--- src/rtl/pipe_hazard_ctrl_if.sv ---
`default_nettype none
// ============================================================================
//  Module   : pipe_hazard_ctrl_if
//  Brief    : Hazard inputs and pipeline-enable outputs of pipe_hazard_ctrl.
//             Counter signals exist only with PIPE_CTRL_PERF_EN defined.
//  Revision : 1.0 - initial release
// ============================================================================
interface pipe_hazard_ctrl_if #(
    parameter int CNT_W = 16
);
    logic       start_i;
    logic [4:0] ID_RS1addr_i;
    logic [4:0] ID_RS2addr_i;
    logic       ID_uses_rs2_i;
    logic       EX_MemRead_i;
    logic [4:0] EX_RDaddr_i;
    logic       ID_branch_taken_i;
    logic       mem_stall_i;
    logic       PCWrite_o;
    logic       IFID_write_o;
    logic       IFID_flush_o;
    logic       IDEX_start_o;
    logic       pipe_hold_o;
    logic [1:0] state_o;
    logic       timeout_o;
`ifdef PIPE_CTRL_PERF_EN
    logic [CNT_W-1:0] stall_cnt_o;
    logic [CNT_W-1:0] bubble_cnt_o;
    logic [CNT_W-1:0] flush_cnt_o;

    modport master (
        output start_i, ID_RS1addr_i, ID_RS2addr_i, ID_uses_rs2_i,
               EX_MemRead_i, EX_RDaddr_i, ID_branch_taken_i, mem_stall_i,
        input  PCWrite_o, IFID_write_o, IFID_flush_o, IDEX_start_o,
               pipe_hold_o, state_o, timeout_o,
               stall_cnt_o, bubble_cnt_o, flush_cnt_o
    );
    modport slave (
        input  start_i, ID_RS1addr_i, ID_RS2addr_i, ID_uses_rs2_i,
               EX_MemRead_i, EX_RDaddr_i, ID_branch_taken_i, mem_stall_i,
        output PCWrite_o, IFID_write_o, IFID_flush_o, IDEX_start_o,
               pipe_hold_o, state_o, timeout_o,
               stall_cnt_o, bubble_cnt_o, flush_cnt_o
    );
`else
    modport master (
        output start_i, ID_RS1addr_i, ID_RS2addr_i, ID_uses_rs2_i,
               EX_MemRead_i, EX_RDaddr_i, ID_branch_taken_i, mem_stall_i,
        input  PCWrite_o, IFID_write_o, IFID_flush_o, IDEX_start_o,
               pipe_hold_o, state_o, timeout_o
    );
    modport slave (
        input  start_i, ID_RS1addr_i, ID_RS2addr_i, ID_uses_rs2_i,
               EX_MemRead_i, EX_RDaddr_i, ID_branch_taken_i, mem_stall_i,
        output PCWrite_o, IFID_write_o, IFID_flush_o, IDEX_start_o,
               pipe_hold_o, state_o, timeout_o
    );
`endif
endinterface
`default_nettype wire

--- src/rtl/pipe_hazard_ctrl.sv ---
`default_nettype none
// ============================================================================
//  Module   : pipe_hazard_ctrl
//  Brief    : 5-stage pipeline sequencing: load-use bubble, branch flush,
//             D-cache stall freeze, stall watchdog. Optional saturating
//             performance counters under macro PIPE_CTRL_PERF_EN.
//  Revision : 1.0 - initial release
// ============================================================================
module pipe_hazard_ctrl #(
    parameter int STALL_LIMIT = 255,
    parameter int CNT_W       = 16
) (
    input  logic               clk_i,
    input  logic               rst_i,
    pipe_hazard_ctrl_if.slave  bus
);
    typedef enum logic [1:0] {
        ST_IDLE     = 2'b00,
        ST_RUN      = 2'b01,
        ST_MEM_WAIT = 2'b10
    } state_t;

    localparam int                  c_WAIT_W   = $clog2(STALL_LIMIT + 1);
    localparam logic [c_WAIT_W-1:0] c_LIMIT    = c_WAIT_W'(STALL_LIMIT);
    localparam logic [c_WAIT_W-1:0] c_LIMIT_M1 = c_WAIT_W'(STALL_LIMIT - 1);

    if (STALL_LIMIT < 1 || STALL_LIMIT > 65535 || CNT_W < 1) begin : g_param_check
        $error("pipe_hazard_ctrl: STALL_LIMIT or CNT_W out of range");
    end

    state_t              r_state;
    logic [c_WAIT_W-1:0] r_wait_cnt;
    logic                r_timeout;

    logic w_lu;
    logic w_row_idle;
    logic w_row_stall;
    logic w_row_bubble;
    logic w_row_flush;

    always_comb begin
        w_lu = bus.EX_MemRead_i && (bus.EX_RDaddr_i != 5'd0) &&
               ((bus.EX_RDaddr_i == bus.ID_RS1addr_i) ||
                (bus.ID_uses_rs2_i && (bus.EX_RDaddr_i == bus.ID_RS2addr_i)));
        w_row_idle   = !bus.start_i || (r_state == ST_IDLE);
        w_row_stall  = !w_row_idle && bus.mem_stall_i;
        // Load-use outranks the branch: the branch compare would use stale operands.
        w_row_bubble = !w_row_idle && !bus.mem_stall_i && w_lu;
        w_row_flush  = !w_row_idle && !bus.mem_stall_i && !w_lu && bus.ID_branch_taken_i;
    end

    assign bus.PCWrite_o    = !w_row_idle && !w_row_stall && !w_row_bubble;
    assign bus.IFID_write_o = !w_row_idle && !w_row_stall && !w_row_bubble;
    assign bus.IFID_flush_o = w_row_flush;
    assign bus.IDEX_start_o = !w_row_idle && !w_row_bubble;
    assign bus.pipe_hold_o  = w_row_stall;
    assign bus.state_o      = r_state;
    assign bus.timeout_o    = r_timeout;

    always_ff @(posedge clk_i or negedge rst_i) begin
        if (!rst_i) begin
            r_state <= ST_IDLE;
        end else if (!bus.start_i) begin
            r_state <= ST_IDLE;
        end else begin
            case (r_state)
                ST_IDLE:     r_state <= ST_RUN;
                ST_RUN:      if (bus.mem_stall_i)  r_state <= ST_MEM_WAIT;
                ST_MEM_WAIT: if (!bus.mem_stall_i) r_state <= ST_RUN;
                default:     r_state <= ST_IDLE;
            endcase
        end
    end

    // Watchdog flag is sticky: only reset clears it, even across start_i drops.
    always_ff @(posedge clk_i or negedge rst_i) begin
        if (!rst_i) begin
            r_wait_cnt <= '0;
            r_timeout  <= 1'b0;
        end else if (bus.start_i && bus.mem_stall_i) begin
            if (r_wait_cnt != c_LIMIT) begin
                r_wait_cnt <= r_wait_cnt + 1'b1;
            end
            if (r_wait_cnt == c_LIMIT_M1) begin
                r_timeout <= 1'b1;
            end
        end else begin
            r_wait_cnt <= '0;
        end
    end

`ifdef PIPE_CTRL_PERF_EN
    logic [CNT_W-1:0] r_stall_cnt;
    logic [CNT_W-1:0] r_bubble_cnt;
    logic [CNT_W-1:0] r_flush_cnt;

    always_ff @(posedge clk_i or negedge rst_i) begin
        if (!rst_i) begin
            r_stall_cnt  <= '0;
            r_bubble_cnt <= '0;
            r_flush_cnt  <= '0;
        end else begin
            if (w_row_stall && (r_stall_cnt != '1)) begin
                r_stall_cnt <= r_stall_cnt + 1'b1;
            end
            if (w_row_bubble && (r_bubble_cnt != '1)) begin
                r_bubble_cnt <= r_bubble_cnt + 1'b1;
            end
            if (w_row_flush && (r_flush_cnt != '1)) begin
                r_flush_cnt <= r_flush_cnt + 1'b1;
            end
        end
    end

    assign bus.stall_cnt_o  = r_stall_cnt;
    assign bus.bubble_cnt_o = r_bubble_cnt;
    assign bus.flush_cnt_o  = r_flush_cnt;
`endif

endmodule
`default_nettype wire

--- src/flat_wrapper.sv ---
// flat-port wrapper written by rule: the top's interface ports become plain ports
module pipe_hazard_ctrl_flat 
#(
    parameter int STALL_LIMIT = 255,
    parameter int CNT_W       = 16
)
  (clk_i, rst_i, bus_start_i, bus_ID_RS1addr_i, bus_ID_RS2addr_i, bus_ID_uses_rs2_i, bus_EX_MemRead_i, bus_EX_RDaddr_i, bus_ID_branch_taken_i, bus_mem_stall_i, bus_PCWrite_o, bus_IFID_write_o, bus_IFID_flush_o, bus_IDEX_start_o, bus_pipe_hold_o, bus_state_o, bus_timeout_o);
  pipe_hazard_ctrl_if #(.CNT_W(CNT_W)) bus_i ();
  input  logic clk_i;
  input  logic rst_i;
  input wire logic [$bits(bus_i.start_i)-1:0] bus_start_i;
  input wire logic [$bits(bus_i.ID_RS1addr_i)-1:0] bus_ID_RS1addr_i;
  input wire logic [$bits(bus_i.ID_RS2addr_i)-1:0] bus_ID_RS2addr_i;
  input wire logic [$bits(bus_i.ID_uses_rs2_i)-1:0] bus_ID_uses_rs2_i;
  input wire logic [$bits(bus_i.EX_MemRead_i)-1:0] bus_EX_MemRead_i;
  input wire logic [$bits(bus_i.EX_RDaddr_i)-1:0] bus_EX_RDaddr_i;
  input wire logic [$bits(bus_i.ID_branch_taken_i)-1:0] bus_ID_branch_taken_i;
  input wire logic [$bits(bus_i.mem_stall_i)-1:0] bus_mem_stall_i;
  output wire logic [$bits(bus_i.PCWrite_o)-1:0] bus_PCWrite_o;
  output wire logic [$bits(bus_i.IFID_write_o)-1:0] bus_IFID_write_o;
  output wire logic [$bits(bus_i.IFID_flush_o)-1:0] bus_IFID_flush_o;
  output wire logic [$bits(bus_i.IDEX_start_o)-1:0] bus_IDEX_start_o;
  output wire logic [$bits(bus_i.pipe_hold_o)-1:0] bus_pipe_hold_o;
  output wire logic [$bits(bus_i.state_o)-1:0] bus_state_o;
  output wire logic [$bits(bus_i.timeout_o)-1:0] bus_timeout_o;
  assign bus_i.start_i = bus_start_i;
  assign bus_i.ID_RS1addr_i = bus_ID_RS1addr_i;
  assign bus_i.ID_RS2addr_i = bus_ID_RS2addr_i;
  assign bus_i.ID_uses_rs2_i = bus_ID_uses_rs2_i;
  assign bus_i.EX_MemRead_i = bus_EX_MemRead_i;
  assign bus_i.EX_RDaddr_i = bus_EX_RDaddr_i;
  assign bus_i.ID_branch_taken_i = bus_ID_branch_taken_i;
  assign bus_i.mem_stall_i = bus_mem_stall_i;
  assign bus_PCWrite_o = bus_i.PCWrite_o;
  assign bus_IFID_write_o = bus_i.IFID_write_o;
  assign bus_IFID_flush_o = bus_i.IFID_flush_o;
  assign bus_IDEX_start_o = bus_i.IDEX_start_o;
  assign bus_pipe_hold_o = bus_i.pipe_hold_o;
  assign bus_state_o = bus_i.state_o;
  assign bus_timeout_o = bus_i.timeout_o;
  pipe_hazard_ctrl #(.STALL_LIMIT(STALL_LIMIT), .CNT_W(CNT_W)) u_core (.clk_i(clk_i), .rst_i(rst_i), .bus(bus_i));
endmodule
--- config.mk ---
export PLATFORM = asap7
export DESIGN_NAME = pipe_hazard_ctrl_flat
export DESIGN_NICKNAME = d
export VERILOG_FILES = /design/src/rtl/pipe_hazard_ctrl_if.sv /design/src/rtl/pipe_hazard_ctrl.sv /design/src/flat_wrapper.sv
export SDC_FILE = /design/constraint.sdc
export NUM_CORES = 1
export LEC_CHECK = 0
export BUFFER_PORTS_ARGS = -buffer_cell BUFx4_ASAP7_75t_R
export CORE_ASPECT_RATIO = 1.5
export CORE_MARGIN = 2.5
export CORE_UTILIZATION = 42
export CORNER = BC
export CTS_BUF_LIST = BUFx16f_ASAP7_75t_R
export DETAILED_ROUTE_END_ITERATION = 7
export PLACE_DENSITY = 0.8
export RECOVER_POWER = 25
export SLEW_MARGIN = 20
export SYNTH_ARGS = -nofsm -noshare
export SYNTH_HDL_FRONTEND = slang
export SYNTH_SLANG_ARGS = --single-unit
export TNS_END_PERCENT = 5
--- constraint.sdc ---
# times in ps, capacitances in fF
create_clock -name clk_i -period 240 [get_ports clk_i]
set_clock_uncertainty 15 [all_clocks]
set_input_delay 72 -clock clk_i [delete_from_list [all_inputs] [get_ports clk_i]]
set_output_delay 72 -clock clk_i [all_outputs]
set_load 5 [all_outputs]
# Yosys cells after proc, flatten, opt, wreduce, memory -nomap -nowiden
# Index checks and enable logic that the tools add are counted.
[totals]
register_bits = 11
inputBits = 22
output_inout_bits = 8
elab_cells = 43
[op_classes]
addsub = 1
n_eq_ne = 9
n_mux = 6
reduce_logical = 24
[op_table]
columns = ["cell", "n"]
rows = [
  ["$mux W8", 2],
  ["$logic_and A1 B1 Y1", 12],
  ["$eq A5 B5 Y1", 2],
  ["$add A8 B1 Y8 const B", 1],
  ["$eq A8 B8 Y1 const B", 1],
  ["$ne A8 B8 Y1 const B", 1],
  ["$logic_not A1 Y1", 6],
  ["$mux W2", 3],
  ["$ne A3 B3 Y1 const B", 2],
  ["$pmux W2 S3", 1],
  ["$reduce_bool A5 Y1", 1],
  ["$reduce_and A2 Y1", 2],
  ["$eq A2 B1 Y1 const B", 1],
  ["$eq A2 B2 Y1 const B", 1],
  ["$logic_not A2 Y1", 1],
  ["$logic_or A1 B1 Y1", 2],
  ["$ne A2 B2 Y1 const B", 1],
]

# Depth between registers and ports, before layout
[logic_depth]
word_depth = 7
mapped_depth = 5

# Least setup slack after synthesis
# OpenSTA, ideal clock, no wires.
[synth_timing]
kind = "input -> output"
startpoint = "input port bus_ID_RS1addr_i[2]"
endpoint = "output port bus_PCWrite_o"
arrival_time_ps = 189.0
setup_slack_ps = -36.0
stages = 5
cell_sequence = "XOR2x2 -> OR5x1 -> OA21x2 -> OA211x2 -> BUFx2"
[synth_via]
elab_chain_cells = 6
[synth_lines]
columns = ["element", "line", "rtl"]
rows = [
  ["start: declaration", "flat_wrapper.sv:12", "input wire logic [$bits(bus_i.ID_RS1addr_i)-1:0] bus_ID_RS1addr_i;"],
  ["$eq A5 B5 Y1", "pipe_hazard_ctrl.sv:43", "((bus.EX_RDaddr_i == bus.ID_RS1addr_i) ||"],
  ["$logic_or A1 B1 Y1", "pipe_hazard_ctrl.sv:43", ""],
  ["$logic_and A1 B1 Y1", "pipe_hazard_ctrl.sv:42", "w_lu = bus.EX_MemRead_i && (bus.EX_RDaddr_i != 5'd0) &&"],
  ["$logic_and A1 B1 Y1", "pipe_hazard_ctrl.sv:48", "w_row_bubble = !w_row_idle && !bus.mem_stall_i && w_lu;"],
  ["$logic_not A1 Y1", "--", ""],
  ["$logic_and A1 B1 Y1", "--", ""],
  ["end: declaration", "flat_wrapper.sv:19", "output wire logic [$bits(bus_i.PCWrite_o)-1:0] bus_PCWrite_o;"],
]
# Every way passes these cells.

# Final worst setup path
[layout_timing]
startpoint = "input port bus_ID_RS2addr_i[4]"
endpoint = "output port bus_PCWrite_o"
[layout_via]
elab_chain_cells = 7
[layout_lines]
columns = ["element", "line", "rtl"]
rows = [
  ["start: declaration", "flat_wrapper.sv:13", "input wire logic [$bits(bus_i.ID_RS2addr_i)-1:0] bus_ID_RS2addr_i;"],
  ["$eq A5 B5 Y1", "pipe_hazard_ctrl.sv:44", "(bus.ID_uses_rs2_i && (bus.EX_RDaddr_i == bus.ID_RS2addr_i)));"],
  ["$logic_and A1 B1 Y1", "pipe_hazard_ctrl.sv:44", ""],
  ["$logic_or A1 B1 Y1", "pipe_hazard_ctrl.sv:43", ""],
  ["$logic_and A1 B1 Y1", "pipe_hazard_ctrl.sv:42", ""],
  ["$logic_and A1 B1 Y1", "pipe_hazard_ctrl.sv:48", ""],
  ["$logic_not A1 Y1", "pipe_hazard_ctrl.sv:52", "assign bus.PCWrite_o = !w_row_idle && !w_row_stall && !w_row_bubble;"],
  ["$logic_and A1 B1 Y1", "pipe_hazard_ctrl.sv:52", ""],
]
# Every way passes these cells.

==> summary.txt <==
Clock tree
  • TritonCTS clock tree: done
  • Root buf cell: BUFx16f
  • Clock sinks: 11
  • Total CTS buffers: 3
  • Worst skew pair latency: 27 ps
  • Clock Path Buffers: 2
  • Reg clk slew, reported paths: 6 ps
  • Htree depth: 1

Yosys
  • Syn avg cell area: 0.146 µm²
  • Asr flop ratio synth: 100%
  • Register area share after synthesis: 38.1%
  • Commonest register cell after synthesis: DFFASRHQNx1
  • Area contributors post-synth: DFFASRHQNx1 (38%), XOR2x2 (13%), OA21x2 (5.6%), AND3x1 (4.0%), NAND2x1 (4.0%)
  • Mapped Cells: 75
  • Cell with the most instances after synthesis: DFFASRHQNx1
  • Top post-synthesis cells by count: DFFASRHQNx1 (11), XOR2x2 (9), INVx1 (7)
  • Synth top area share: 38.1%
  • Seq cells post-synth: 11
  • Yosys cell types: 26
  • Leading area contributor after synthesis: DFFASRHQNx1
  • Post-Syn Area: 10.9 µm²
  • Yosys warns: 1

Routing
  • Wire length on M2: 63 µm
  • Vias: 842
  • Post-route antenna net violation count: 0
  • Residual DRC: 0
  • Total Wirelength: 272 µm
  • Iteration-0 DRC Markers: 16
  • Via density: 5.13
  • M3 Wirelength: 141 µm
  • First-pass DRT Iterations: 2
  • Average wire per standard cell: 1.66 µm
  • Routed wl M4: 43 µm

Timing
  • Minimum clock period after layout: 277 ps
  • Slew @ Worst Pin: 53.0 ps
  • Hold WS: 25.1 ps
  • Pins Over Slew Limit: 0
  • Worst setup margin: -37.3 ps
  • Final hold vios: 0
  • Final worst-path cycle share: 116%
  • Highest clock rate: 3610 MHz
  • RSZ-0062 raised after global routing: yes
  • Rel. slew slack: 83.4%
  • Setup TNS: -129 ps
  • Setup violators final: 4

Floorplan
  • Core Region: 24.4 µm²
  • Rows: 22
  • Die Area: 103 µm²
  • Initial Util: 44.9%
  • Number of I/O pins: 30
  • Height of the die: 11.2 µm
  • Die width: 9.17 µm

Worst hold path
  • Hold WC Path Type: flop to flop

Power
  • Max IR drop VDD: 0.0120 V
  • Leakage: 10.7 nW
  • Pwr Density: 14,200 nW/µm²

Place
  • Place WS: -49.4 ps
  • Gpl congestion: 0.494
  • I/O Buffers: 29
  • Post-DP HPWL: 238 µm

Global routing
  • First-pass GRT wire length: 419 µm
  • GR Overflow Total: 0
  • Vias in the first global route: 912
  • Tot GR Track Use: 3.25%
  • Largest net degree at the start of global routing: 12

Setup path
  • CP max FO: 3
  • CP max stage cell: OA211x2
  • Crit path capture type: primary output
  • WS Path Type: input port to primary output
  • Startpoint types: input port
  • Arrival time worst endpoint: 190 ps
  • Worst EP required: 153 ps
  • CP cell instances: BUFx4 > XOR2x2 > OR4x1 > OA21x2 > OA211x2 > BUFx6f
  • Crit path largest cell delay: 26 ps

Finish
  • Fin nets: 143
  • Antenna cell count: 0
  • Share of cells above drive strength 1: 54.2%
  • Syn-to-layout area delta: 59.5%
  • Post-layout util: 71.5%

Run
  • Max-Cap Viols: 0

Status
  • Status: finished, violations left
  • Failing checks: negative setup slack
-- area by class of cell --
type / count / area [µm²]
clock buffer: 3 / 0.962
clock inverter: 1 / 0.0437
fill: 113 / 6.94
inverter: 7 / 0.306
multi-input combinational: 54 / 6.20
sequential: 11 / 4.17
tap: 44 / 1.28
tie: 11 / 0.481
timing repair buffer: 33 / 3.99
-- path summary, 6_finish.rpt --
path,startpoint,end,slack [ps],cells after the start
min in group asynchronous,rst_i,u_core.r_wait_cnt[3],32,1
worst min-delay path,u_core.r_wait_cnt[7],u_core.r_wait_cnt[7],25,1
max in group asynchronous,rst_i,u_core.bus.state_o[1],169,1
worst max-delay path,bus_ID_RS2addr_i[4],bus_PCWrite_o,-37,6
worst max register to register,u_core.r_wait_cnt[1],u_core.r_wait_cnt[1],46,4
worst min register to register,u_core.r_wait_cnt[7],u_core.r_wait_cnt[7],25,1
-- cell families after synthesis --
logic type               count (synthesis)  share of synthesized area, %
adder cells (fa/ha/maj)                  1                          1.20
AO/OA/AOI/OAI                           14                          13.9
buffers and inverters                    9                          4.80
AND/OR/NAND/NOR                         28                          25.3
other                                    1                         0.400
XOR/XNOR                                11                          16.3
flip-flops                              11                          38.1
-- state kept, by name, indices dropped and copies added, names as in the netlist --
register,cells
u_core.bus.timeout_o,1
u_core.r_wait_cnt,8
u_core.bus.state_o,2
-- layer usage --
layer	global-route usage, %	vias to the layer above	part of all wire (%)
M4	2.84	14	16
M1	-	333	-
M2	3.75	449	23
M7	0	-	0
M3	7.02	46	52
M6	0	0	0
M5	2.48	0	8.8
-- report_power, final --
| part | leakage [nW] | total, mW | internal, mW | switching [mW] |
|---|---|---|---|---|
| combinational | 8.59 | 0.0551 | 0.0346 | 0.0205 |
| sequential | 1.12 | 0.0445 | 0.0425 | 0.00202 |
| clock | 0.995 | 0.147 | 0.115 | 0.0326 |
| total | 10.7 | 0.247 | 0.192 | 0.0551 |
-- placed cells by master, fill, tap and decap left out, drive strengths merged --
cell type,instances
OR2,2
MAJ,1
AND2,4
AO21,1
NAND2,5
OR5,2
OR3,4
INV,8
AND3,5
NOR2,1
AOI21,1
OAI21,3
OA21,6
NOR3,1
XOR2,9
OA211,3
XNOR2,2
BUF,36
OR4,4
TIEHI,11
DFFASRHQN,11
-- metrics by stage --
step	total power [mW]	cell area (µm²)	cells
3_5_place_dp	0.0964	15.7	160
3_3_place_gp	0.0958	15.7	160
6_report	0.247	17.4	164
2_1_floorplan	0.0728	11.4	85
5_1_grt	0.252	17.4	164
4_1_cts	0.247	17.3	164
-- critical path: cells and delay by family --
| family | cells | cell delay (ps) |
|---|---|---|
| compound gates | 2 | 45 |
| xor+xnor | 1 | 18 |
| simple gates | 1 | 22 |
| buf+inv | 2 | 32 |
-- timing repair --
item                                    4_1_cts  5_1_grt
hold buffers                                  0        0
setup buffers                                 0        0
hold endpoints to repair                      0        0
pin swaps                                    12        3
endpoints found under the setup margin        4        4
gates cloned                                  0        0
gates resized for setup                      24        3
(Power assumes the default switching activity.)
